File: src/rtl/bcd_pkg.sv
// Shared widths, limits and FSM state type for the BCD-to-binary converter.
package bcd_pkg;
    localparam int DIGIT_W        = 4;
    localparam int ACC_W          = 10;
    localparam int RES_W          = 8;
    localparam int DIGIT_MAX      = 9;
    localparam int UNSIGNED_MAX   = 255;
    localparam int SIGNED_POS_MAX = 127;
    localparam int SIGNED_NEG_MAX = 128;

    typedef enum logic [1:0] {IDLE, ACC, FIN} state_t;
endpackage

File: src/rtl/bcd_to_bin_mul10_add.sv
// One accumulation step: acc*10 + digit, with illegal digits contributing zero.
module mul10_add
    import bcd_pkg::*;
(
    input  logic [ACC_W-1:0]   acc,
    input  logic [DIGIT_W-1:0] digit,
    output logic [ACC_W-1:0]   acc_nxt,
    output logic               illegal
);
    always_comb begin
        illegal = (digit > DIGIT_W'(DIGIT_MAX));
        acc_nxt = (acc << 3) + (acc << 1) + (illegal ? '0 : ACC_W'(digit));
    end
endmodule

File: src/rtl/bcd_to_bin.sv
// Sequential 3-digit BCD to 8-bit binary converter with start/busy/done handshake.
// BCD_SIGN_EN enables signed (two's complement) results driven by the negative input.
module bcd_to_bin
    import bcd_pkg::*;
(
    input  logic               clk,
    input  logic               rst_n,
    input  logic               start,
    input  logic [DIGIT_W-1:0] centenas,
    input  logic [DIGIT_W-1:0] decenas,
    input  logic [DIGIT_W-1:0] unidades,
    input  logic               negative,
    output logic               busy,
    output logic               done,
    output logic [RES_W-1:0]   result,
    output logic               err_digit,
    output logic               err_range
);
    state_t             state;
    logic [1:0]         idx;
    logic [ACC_W-1:0]   acc;
    logic [ACC_W-1:0]   acc_nxt;
    logic [DIGIT_W-1:0] cen_q, dec_q, uni_q;
    logic               neg_q;
    logic               bad;
    logic               illegal;
    logic [DIGIT_W-1:0] digit;
    logic               over;
    logic [RES_W-1:0]   mag;

    always_comb begin
        case (idx)
            2'd0:    digit = cen_q;
            2'd1:    digit = dec_q;
            default: digit = uni_q;
        endcase
    end

    mul10_add u_mul10_add (
        .acc     (acc),
        .digit   (digit),
        .acc_nxt (acc_nxt),
        .illegal (illegal)
    );

`ifdef BCD_SIGN_EN
    // Negative side reaches one further than positive: -128 fits, +128 does not.
    always_comb begin
        over = neg_q ? (acc > ACC_W'(SIGNED_NEG_MAX)) : (acc > ACC_W'(SIGNED_POS_MAX));
        mag  = neg_q ? RES_W'(~acc[RES_W-1:0] + 1'b1) : acc[RES_W-1:0];
    end
`else
    logic unused_neg;
    assign unused_neg = neg_q;

    always_comb begin
        over = (acc > ACC_W'(UNSIGNED_MAX));
        mag  = acc[RES_W-1:0];
    end
`endif

    always_ff @(posedge clk) begin
        if (!rst_n) begin
            state     <= IDLE;
            busy      <= 1'b0;
            done      <= 1'b0;
            result    <= '0;
            err_digit <= 1'b0;
            err_range <= 1'b0;
            acc       <= '0;
            idx       <= '0;
            bad       <= 1'b0;
            cen_q     <= '0;
            dec_q     <= '0;
            uni_q     <= '0;
            neg_q     <= 1'b0;
        end else begin
            done <= 1'b0;
            case (state)
                IDLE: begin
                    if (start) begin
                        cen_q <= centenas;
                        dec_q <= decenas;
                        uni_q <= unidades;
                        neg_q <= negative;
                        acc   <= '0;
                        idx   <= '0;
                        bad   <= 1'b0;
                        busy  <= 1'b1;
                        state <= ACC;
                    end
                end
                ACC: begin
                    acc <= acc_nxt;
                    bad <= bad | illegal;
                    idx <= idx + 2'd1;
                    if (idx == 2'd2) state <= FIN;
                end
                FIN: begin
                    busy  <= 1'b0;
                    done  <= 1'b1;
                    state <= IDLE;
                    // An illegal digit masks any range error.
                    if (bad) begin
                        result    <= '0;
                        err_digit <= 1'b1;
                        err_range <= 1'b0;
                    end else if (over) begin
                        result    <= '0;
                        err_digit <= 1'b0;
                        err_range <= 1'b1;
                    end else begin
                        result    <= mag;
                        err_digit <= 1'b0;
                        err_range <= 1'b0;
                    end
                end
                default: state <= IDLE;
            endcase
        end
    end
endmodule
File: config.mk
export PLATFORM = ihp-sg13g2
export DESIGN_NAME = bcd_to_bin
export DESIGN_NICKNAME = d
export VERILOG_FILES = /design/src/rtl/bcd_pkg.sv /design/src/rtl/bcd_to_bin_mul10_add.sv /design/src/rtl/bcd_to_bin.sv
export SDC_FILE = /design/constraint.sdc
export NUM_CORES = 1
export LEC_CHECK = 0
export ABC_CLOCK_PERIOD_IN_PS = 4430
export BUFFER_PORTS_ARGS = -buffer_cell sg13g2_buf_2
export CORE_UTILIZATION = 50
export DETAILED_ROUTE_END_ITERATION = 8
export PLACE_DENSITY_LB_ADDON = 0.2
export SLEW_MARGIN = 20
export SYNTH_ARGS = -nofsm -noshare
export SYNTH_HDL_FRONTEND = slang
export SYNTH_HIERARCHICAL = 1
export SYNTH_SLANG_ARGS = --single-unit
File: constraint.sdc
create_clock -name clk -period 4.43 [get_ports clk]
set_clock_uncertainty 0.05 [all_clocks]
set_input_delay 0.2215 -clock clk [delete_from_list [all_inputs] [get_ports clk]]
set_output_delay 0.2215 -clock clk [all_outputs]
set_load 0.005 [all_outputs]
==> results of run 1 <==
[metrics by stage]
stage | instance area (sq um) | worst slack (ns) | hold WS (ns)
2_1_floorplan | 4890 | 2.69 | 0.222
3_5_place_dp | 4940 | 2.36 | 0.229
6_report | 5070 | 2.33 | 0.115
3_3_place_gp | 4940 | 2.37 | 0.232
4_1_cts | 5070 | 2.33 | 0.0985
5_1_grt | 5070 | 2.11 | 0.0879
[per-layer routing]
metal | wire length (um) | up-vias
Metal1 | - | 1190
Metal2 | 4050 | 924
Metal3 | 3190 | 29
Metal4 | 106 | 0
Metal5 | 0 | -
[sequential cells by signal (all words and copies together), names as in the netlist, 2 cells and up]
name	count
acc	10
cen_q	4
dec_q	4
idx	2
result	8
state	2
uni_q	4
[path summary, 6_finish.rpt]
kind,start,cells past startpoint,to
max reg2reg,idx[0]$_SDFFE_PN0P_,12,acc[8]$_SDFFE_PN0P_
min reg2reg,busy$_SDFFE_PN0P_,2,busy$_SDFFE_PN0P_
min,rst_n,3,state[0]$_SDFFE_PN0P_
max,idx[0]$_SDFFE_PN0P_,12,acc[8]$_SDFFE_PN0P_
[cell type report]
class / count / area share
clock buffers: 9 / 0.0258
clock inverters: 1 / 0.00107
inverters: 18 / 0.0197
multi-input cells: 225 / 0.434
flip-flops and latches: 39 / 0.377
tie cells: 39 / 0.0558
repair buffers: 54 / 0.0866
[worst min-delay path, stage by stage]
cell     delay, ns
buf_2         0.07
nand3_1       0.04
a21oi_1       0.03
[power breakdown]
group	internal [mW]	switching, mW	total (mW)
clock	0.0751	0.0808	0.156
combinational	0.0219	0.0347	0.0567
sequential	0.487	0.00463	0.492
[cell usage in the layout (no fill, tap or decap), drive strengths merged]
cell / netlist / routed
nor2: 22 / 22
or2: 5 / 5
o21ai: 29 / 29
mux2: 3 / 3
nand2b: 7 / 7
xor2: 5 / 5
dfrbpq: 39 / 39
tiehi: 1 / 39
nand3: 25 / 25
nor3: 8 / 8
nand2: 25 / 25
a22oi: 4 / 4
buf: 22 / 63
and2: 7 / 7
nand3b: 4 / 4
nand4: 1 / 1
a21o: 12 / 12
or3: 2 / 2
a21oi: 37 / 37
a221oi: 6 / 6
inv: 18 / 19
nor2b: 13 / 13
xnor2: 10 / 10
[logic make-up (layout without fill, tap and decap cells)]
logic type	after synthesis	after routing
and+or+nand+nor	119	119
AOI/OAI and AO/OA	88	88
buffers and inverters	41	82
DFF	39	39
xor gates and xnor gates	15	15
muxes	3	3
other	1	39
==> results.cfg, run 1 <==
[run_status]
status = complete, no violations

[setup_path]
required_ns = 4.50
cp_common_cell = o21ai_1
critical_path_buf_inv_count = 2
critPathKind = flop to flop
crit_family = compound AO/OA/AOI/OAI gates
crit_path_end_kind = flop
worstPathMaxFanout = 8
startpoint_type = flop
cp.arrival_ns = 2.17
crit_chain = buf_1 -> a21oi_1 -> o21ai_1 -> or2_2 -> o21ai_1 -> a221oi_1 -> or3_1 -> nand3_1 -> xnor2_1 -> inv_1 -> nor2_1 -> a21o_1
critPathMaxStageDelay_ns = 0.31
r2r_setup_slack_ns = 2.33
cpMaxStageDelayCell = o21ai_1

[clocking]
path_clk_slew_ns = 0.04
cts-root-buf = buf_4
clk_path_buf_depth = 2
cts_hold_buf = 0
numCtsBuffers = 9
cts_tree = built
cts_setup_buffers = 0
cts_max_level = 3
cts_resized = 0
insertion_delay_ns = 0.23
clock_sinks = 39

[detailed_routing]
ant_nets = 0
wire_per_inst_um = 19.1
drc = 0
vias = 2143
avgViaCountPerCell = 5.57
drt_wl_total_mm = 7.34
dr.pass1.iters = 4
drtIter0Drc = 106

[global_routing]
grt_pass1_wl_mm = 12.6
antenna_found_initial = 0
metal3_usage = 0.101
first_global_vias = 2221
grt.metal2_usage = 0.163
overflow = 0
grt_busiest_layer = Metal2
grt_max_degree = 9
use_metal4 = 0
track_usage = 0.0640

[synth]
synthDominantCellAreaShare = 0.414
yosysMostFrequentCell = dfrbpq_1
synth_xor_xnor_area_share = 0.0472
synth_area_leaders = dfrbpq_1 41%, a21oi_1 6.9%, o21ai_1 5.7%
synth_cell_types = 34
synth_compound_area_frac = 0.193
ys_seq_area_frac = 0.414
synth_mux_area_frac = 0.0118
synth_area_sq_um = 4620
synth_seq_cells = 39
synth-main-ff-cell = dfrbpq_1
yosysTopAreaCell = dfrbpq_1
synth_comb_area_leader = simple AND/OR/NAND/NOR gates
synth_top_cells_by_count = 39 x dfrbpq_1, 35 x a21oi_1, 29 x o21ai_1
synth_simple_gate_area_share = 0.225
synth_warnings = 4
syn_area_per_cell_sq_um = 15.1
syn_inst = 306

[sta]
final.setup.tns_ns = 0
drv_fanout = 0
hold_viol_final = 0
fmax_mhz = 476
min_period_over_period = 0.474
setup_viol = 0
slew_violations = 0
tightest_slew_ns = 0.354
rsz0062_at_grt = false
fin_crit_ns = 2.10
timing.slew.headroom = 0.859

[floorplan]
die_w_um = 131
tap_cells = 0
die_h_um = 131
fp.coreArea_sq_um = 9030
initial_core_util = 0.511
num_rows = 25
die_area_sq_um = 17200
ioPinCount = 28

[min_path]
hp-class = input pin to flop

[placed_design]
port-buffer-count = 26
place_hpwl_mm = 5.58
gp_congestion = 0.479
place_inst = 375

[flow_run]
cap_viol_max_count = 0

[layout]
drive_gt1_frac = 0.112
stdcell_count = 385
regArea_sq_um = 1910
finalNetCount = 402
n_antenna_cell = 0
final_util = 0.562
multi_input_area_sq_um = 2200
area_growth_pct = 9.87
fillerInstances = 538

[power]
powerDensity_nw_per_um2 = 139
peakVddDrop_v = 0.00177
leakage_nw = 259
total_power_uw = 705
No activity file was read; power rests on OpenSTA's default activity.
==> run 2, diff against run 1 <==
--- a/config.mk
+++ b/config.mk
@@ -5,7 +5,7 @@
 export SDC_FILE = /design/constraint.sdc
 export NUM_CORES = 1
 export LEC_CHECK = 0
-export ABC_CLOCK_PERIOD_IN_PS = 4430
+export ABC_CLOCK_PERIOD_IN_PS = 2000
 export BUFFER_PORTS_ARGS = -buffer_cell sg13g2_buf_2
 export CORE_UTILIZATION = 50
 export DETAILED_ROUTE_END_ITERATION = 8
==> constraint.sdc (replaced) <==
create_clock -name clk -period 2 [get_ports clk]
set_clock_uncertainty 0.05 [all_clocks]
set_input_delay 0.1 -clock clk [delete_from_list [all_inputs] [get_ports clk]]
set_output_delay 0.1 -clock clk [all_outputs]
set_load 0.005 [all_outputs]
==> results.cfg, run 2 (same netlist as run 1, synthesis figures left out) <==
[global_routing]
grt_pass1_wl_mm = 12.4
track_usage = 0.0622
overflow = 0
first_global_vias = 2249
grt_busiest_layer = Metal2
metal3_usage = 0.0961
grt_max_degree = 9
antenna_found_initial = 0
grt.metal2_usage = 0.161
use_metal4 = 0

[layout]
regMostFlops = acc
top_regs = acc: 10 flops, result: 8 flops
mostFrequentLayoutCell = tiehi
design_area_sq_um = 5270
layout_common_cells = 39 x tiehi, 38 x dfrbpq_1, 35 x a21oi_1, 30 x buf_2, 30 x buf_1
n_antenna_cell = 0
area_growth_pct = 14.2
finalNetCount = 417
drive_gt1_frac = 0.120
largest_register_ffs = 10

[setup_path]
required_ns = 2.06
worstPathMaxFanout = 8
cp.arrival_ns = 1.82
startpoint_type = flop
r2r_setup_slack_ns = 0.25
crit_path_end_kind = flop
critPathKind = flop to flop

[min_path]
hp-class = input pin to flop

[placed_design]
postPlaceCellArea_sq_um = 4950
place_worst_setup_slack_ns = 0.134
port-buffer-count = 26
place_hpwl_mm = 5.59
gp_congestion = 0.480

[detailed_routing]
wire_per_inst_um = 18.1
vias = 2166
metal2Wirelength_mm = 3.96
ant_nets = 0
drtIter0Drc = 119
drc = 0
metal3_length_mm = 3.14
dr.pass1.iters = 4
drt_wl_total_mm = 7.25
avgViaCountPerCell = 5.42
routed-wl-metal4_um = 127

[floorplan]
num_rows = 25
die_w_um = 131
initial_core_util = 0.511
die_area_sq_um = 17200
die_h_um = 131
ioPinCount = 28
fp.coreArea_sq_um = 9030
tap_cells = 0

[power]
leakage_nw = 251
peakVddDrop_v = 0.00334
powerDensity_nw_per_um2 = 298
total_power_mw = 1.57

[sta]
layout_setup_ws_ns = 0.245
timing.slew.headroom = 0.904
fmax_mhz = 570
min_period_over_period = 0.877
tightest_slew_ns = 0.240
slew_violations = 0
setup_viol = 0
drv_fanout = 0
rsz0062_at_grt = false
final.setup.tns_ns = 0
hold_viol_final = 0
fin_crit_ns = 1.75

[clocking]
numCtsBuffers = 9
path_clk_slew_ns = 0.04
clk_path_buf_depth = 2
cts_tree = built
insertion_delay_ns = 0.22
cts-root-buf = buf_4
clock_sinks = 39
cts_max_level = 3

[run_status]
status = complete, no violations

[flow_run]
cap_viol_max_count = 0
run 2: cell types whose count changed in the layout (fill, tap and decap cells not counted), sizes merged:
| cell | previous run | this run |
|---|---|---|
| buf | 63 | 69 |
| dlygate4sd3 | 0 | 9 |
run 2: critical path: stages (launching register included):
cell,delay (ns)
dfrbpq_2,0.22
nor2b_1,0.07
a21oi_1,0.05
o21ai_1,0.11
buf_2,0.14
nand3b_1,0.11
o21ai_1,0.13
a22oi_1,0.20
o21ai_1,0.16
mux2_1,0.19
nand3_1,0.04
inv_1,0.03
nor2_1,0.06
a21o_1,0.08
run 2: final timing paths:
kind / start / end / cells after the start
worst max-delay path: idx[0]$_SDFFE_PN0P_ / acc[7]$_SDFFE_PN0P_ / 13
worst min-delay path: decenas[2] / dec_q[2]$_SDFFE_PN0P_ / 3
worst max register to register: idx[0]$_SDFFE_PN0P_ / acc[7]$_SDFFE_PN0P_ / 13
worst min register to register: err_range$_SDFFE_PN0P_ / err_range$_SDFFE_PN0P_ / 2
run 2: metal layers:
metal	vias up	share of wire
Metal1	1213	-
Metal3	33	0.43
Metal5	-	0.0026
Metal4	3	0.018
Metal2	917	0.55
run 2: per-stage QoR:
step	instances	util	hold slack, ns
global placement	377	0.549	0.224
finish	400	0.584	0.00803
global route	400	0.584	0.00154
detailed placement	377	0.549	0.231
floorplan	344	-	0.139
CTS	395	0.578	0.000259
run 2: final cells by class:
class                      instances  area [sq um]
fill                             522          3760
multi-input combinational        225          2200
sequential                        39          1910
timing repair buffer              69           637
tie                               39           283
clock buffer                       9           131
inverter                          18          99.8
clock inverter                     1          5.44
run 2: what timing repair did:
action	4_1_cts	5_1_grt
endpoints found under the setup margin	0	4
hold buffers	8	1
gates resized for setup	0	2
setup buffers	0	4
hold endpoints to repair	8	1
run 2: power by group:
| part | internal [mW] | total [mW] | switching [mW] |
|---|---|---|---|
| combinational | 0.0612 | 0.139 | 0.0780 |
| clock | 0.166 | 0.341 | 0.174 |
| sequential | 1.08 | 1.09 | 0.0116 |
==> run 3, diff against run 2 <==
--- a/config.mk
+++ b/config.mk
@@ -5,8 +5,9 @@
 export SDC_FILE = /design/constraint.sdc
 export NUM_CORES = 1
 export LEC_CHECK = 0
-export ABC_CLOCK_PERIOD_IN_PS = 2000
-export BUFFER_PORTS_ARGS = -buffer_cell sg13g2_buf_2
+export ABC_CLOCK_PERIOD_IN_PS = 1900
+export BUFFER_PORTS_ARGS = -buffer_cell sg13g2_buf_1
+export CORE_MARGIN = 24
 export CORE_UTILIZATION = 50
 export DETAILED_ROUTE_END_ITERATION = 8
 export PLACE_DENSITY_LB_ADDON = 0.2
==> constraint.sdc (replaced) <==
create_clock -name clk -period 1.9 [get_ports clk]
set_clock_uncertainty 0.05 [all_clocks]
set_input_delay 0.095 -clock clk [delete_from_list [all_inputs] [get_ports clk]]
set_output_delay 0.095 -clock clk [all_outputs]
set_load 0.005 [all_outputs]
==> results.cfg, run 3 (same netlist as run 1, synthesis figures left out) <==
[run_status]
status = complete, no violations

[floorplan]
die_area_sq_um = 20800
num_rows = 24
die_w_um = 144
tap_cells = 0
ioPinCount = 28
initial_core_util = 0.530
fp.coreArea_sq_um = 8710
die_h_um = 144

[detailed_routing]
drt_wl_total_mm = 7.95
avgViaCountPerCell = 5.49
vias = 2249
ant_nets = 0
drc = 0
drtIter0Drc = 172
wire_per_inst_um = 19.4
dr.pass1.iters = 4

[sta]
hold_slack_ns = 0.00976
timing.slew.headroom = 0.907
fmax_mhz = 576
drv_fanout = 0
fin_crit_ns = 1.74
final.setup.tns_ns = 0
hold_viol_final = 0
rsz0062_at_grt = true
tightest_slew_ns = 0.234
min_period_over_period = 0.914
slew_violations = 0
layout_setup_ws_ns = 0.164
setup_viol = 0

[layout]
final_util = 0.611
n_antenna_cell = 0
regMostFlops = acc
area_growth_pct = 15.3
finalNetCount = 427
mostFrequentLayoutCell = buf_1
largest_register_ffs = 10
drive_gt1_frac = 0.0537
layout_common_cells = 64 x buf_1, 39 x tiehi, 37 x dfrbpq_1, 35 x a21oi_1, 29 x o21ai_1
top_regs = acc: 10 flops, result: 8 flops

[power]
total_power_mw = 1.66
seqPwrFrac = 0.692
powerDensity_nw_per_um2 = 312
p_sw_uw = 282
leakage_nw = 227
p_int_mw = 1.38
peakVddDrop_v = 0.00245
switching_share = 0.170
combinationalPowerShare = 0.091
clockPowerShare = 0.216

[setup_path]
startpoint_type = flop
cpMaxStageDelayCell = dfrbpq_2
cp_common_cell = o21ai_1
crit_chain = nor2b_1 -> a21oi_1 -> o21ai_1 -> buf_2 -> o21ai_1 -> a21oi_1 -> o21ai_1 -> a221oi_1 -> a221oi_1 -> nand3_1 -> inv_1 -> nor2_1 -> a21o_1
critical_path_buf_inv_count = 2
crit_family = compound AO/OA/AOI/OAI gates
critPathMaxStageDelay_ns = 0.23
worstPathMaxFanout = 8
path_depth = 13
r2r_cells = 13
cp.arrival_ns = 1.81
critPathKind = flop to flop
required_ns = 1.97
crit_path_end_kind = flop

[global_routing]
overflow = 0
track_usage = 0.0538
grt_pass1_wl_mm = 13.1
grt_max_degree = 9
first_global_vias = 2290
antenna_found_initial = 0

[min_path]
holdPathStages = 3
hp-class = input pin to flop

[clocking]
numCtsBuffers = 9
cts_tree = built
clock_sinks = 39
path_clk_slew_ns = 0.04
cts-root-buf = buf_4
cts_max_level = 3
insertion_delay_ns = 0.23
clk_path_buf_depth = 2

[placed_design]
place_worst_setup_slack_ns = 0.0827
port-buffer-count = 26
place_hpwl_mm = 6.15
gp_congestion = 0.464

[flow_run]
cap_viol_max_count = 0
==> run 3: cell type report <==
class | count | area (sq um)
Fill cell | 503 | 3390
Multi-Input combinational cell | 225 | 2200
Sequential cell | 39 | 1910
Timing Repair Buffer | 79 | 688
Tie cell | 39 | 283
Clock buffer | 9 | 131
Inverter | 18 | 99.8
Clock inverter | 1 | 5.44
==> run 3: path summary, 6_finish.rpt <==
check	startpoint	end	slack (ns)
min	rst_n	state[0]$_SDFFE_PN0P_	0.01
max	idx[0]$_SDFFE_PN0P_	acc[7]$_SDFFE_PN0P_	0.16
max reg2reg	idx[0]$_SDFFE_PN0P_	acc[7]$_SDFFE_PN0P_	0.16
min reg2reg	err_range$_SDFFE_PN0P_	err_range$_SDFFE_PN0P_	0.24
==> run 3: routing by layer <==
layer   wire length [um]  vias to the layer above  track usage  part of all wire
Metal1                 -                     1245            -                 -
Metal2              4340                      969        0.137              0.55
Metal3              3460                       35       0.0846              0.44
Metal4               141                        0            0             0.018
Metal5                 0                        -            0                 0
==> run 3: worst min-delay path, stage by stage <==
cell and delay [ns]:
buf_1 0.08, nand3_1 0.05, a21oi_1 0.03
==> run 3: what timing repair did <==
item                                    4_1_cts  5_1_grt
endpoints found under the setup margin        0        4
hold endpoints to repair                     12        0
setup buffers                                 0        5
hold buffers                                 12        0
resized for setup                             0        4
==> run 3: metrics by stage <==
stage	std cells	area [sq um]
global route	410	5320
detailed placement	383	4950
global placement	383	4950
CTS	405	5280
floorplan	344	4890
finish	410	5320
==> run 3: power groups by stage <==
stage | Sequential [mW] | Combinational [mW] | Clock (mW)
6_report | 1.15 | 0.152 | 0.359
5_1_grt | 1.15 | 0.170 | 0.405
4_1_cts | 1.15 | 0.146 | 0.370
3_5_place_dp | 1.16 | 0.131 | 0
3_3_place_gp | 1.16 | 0.128 | 0
2_1_floorplan | 1.16 | 0.115 | 0
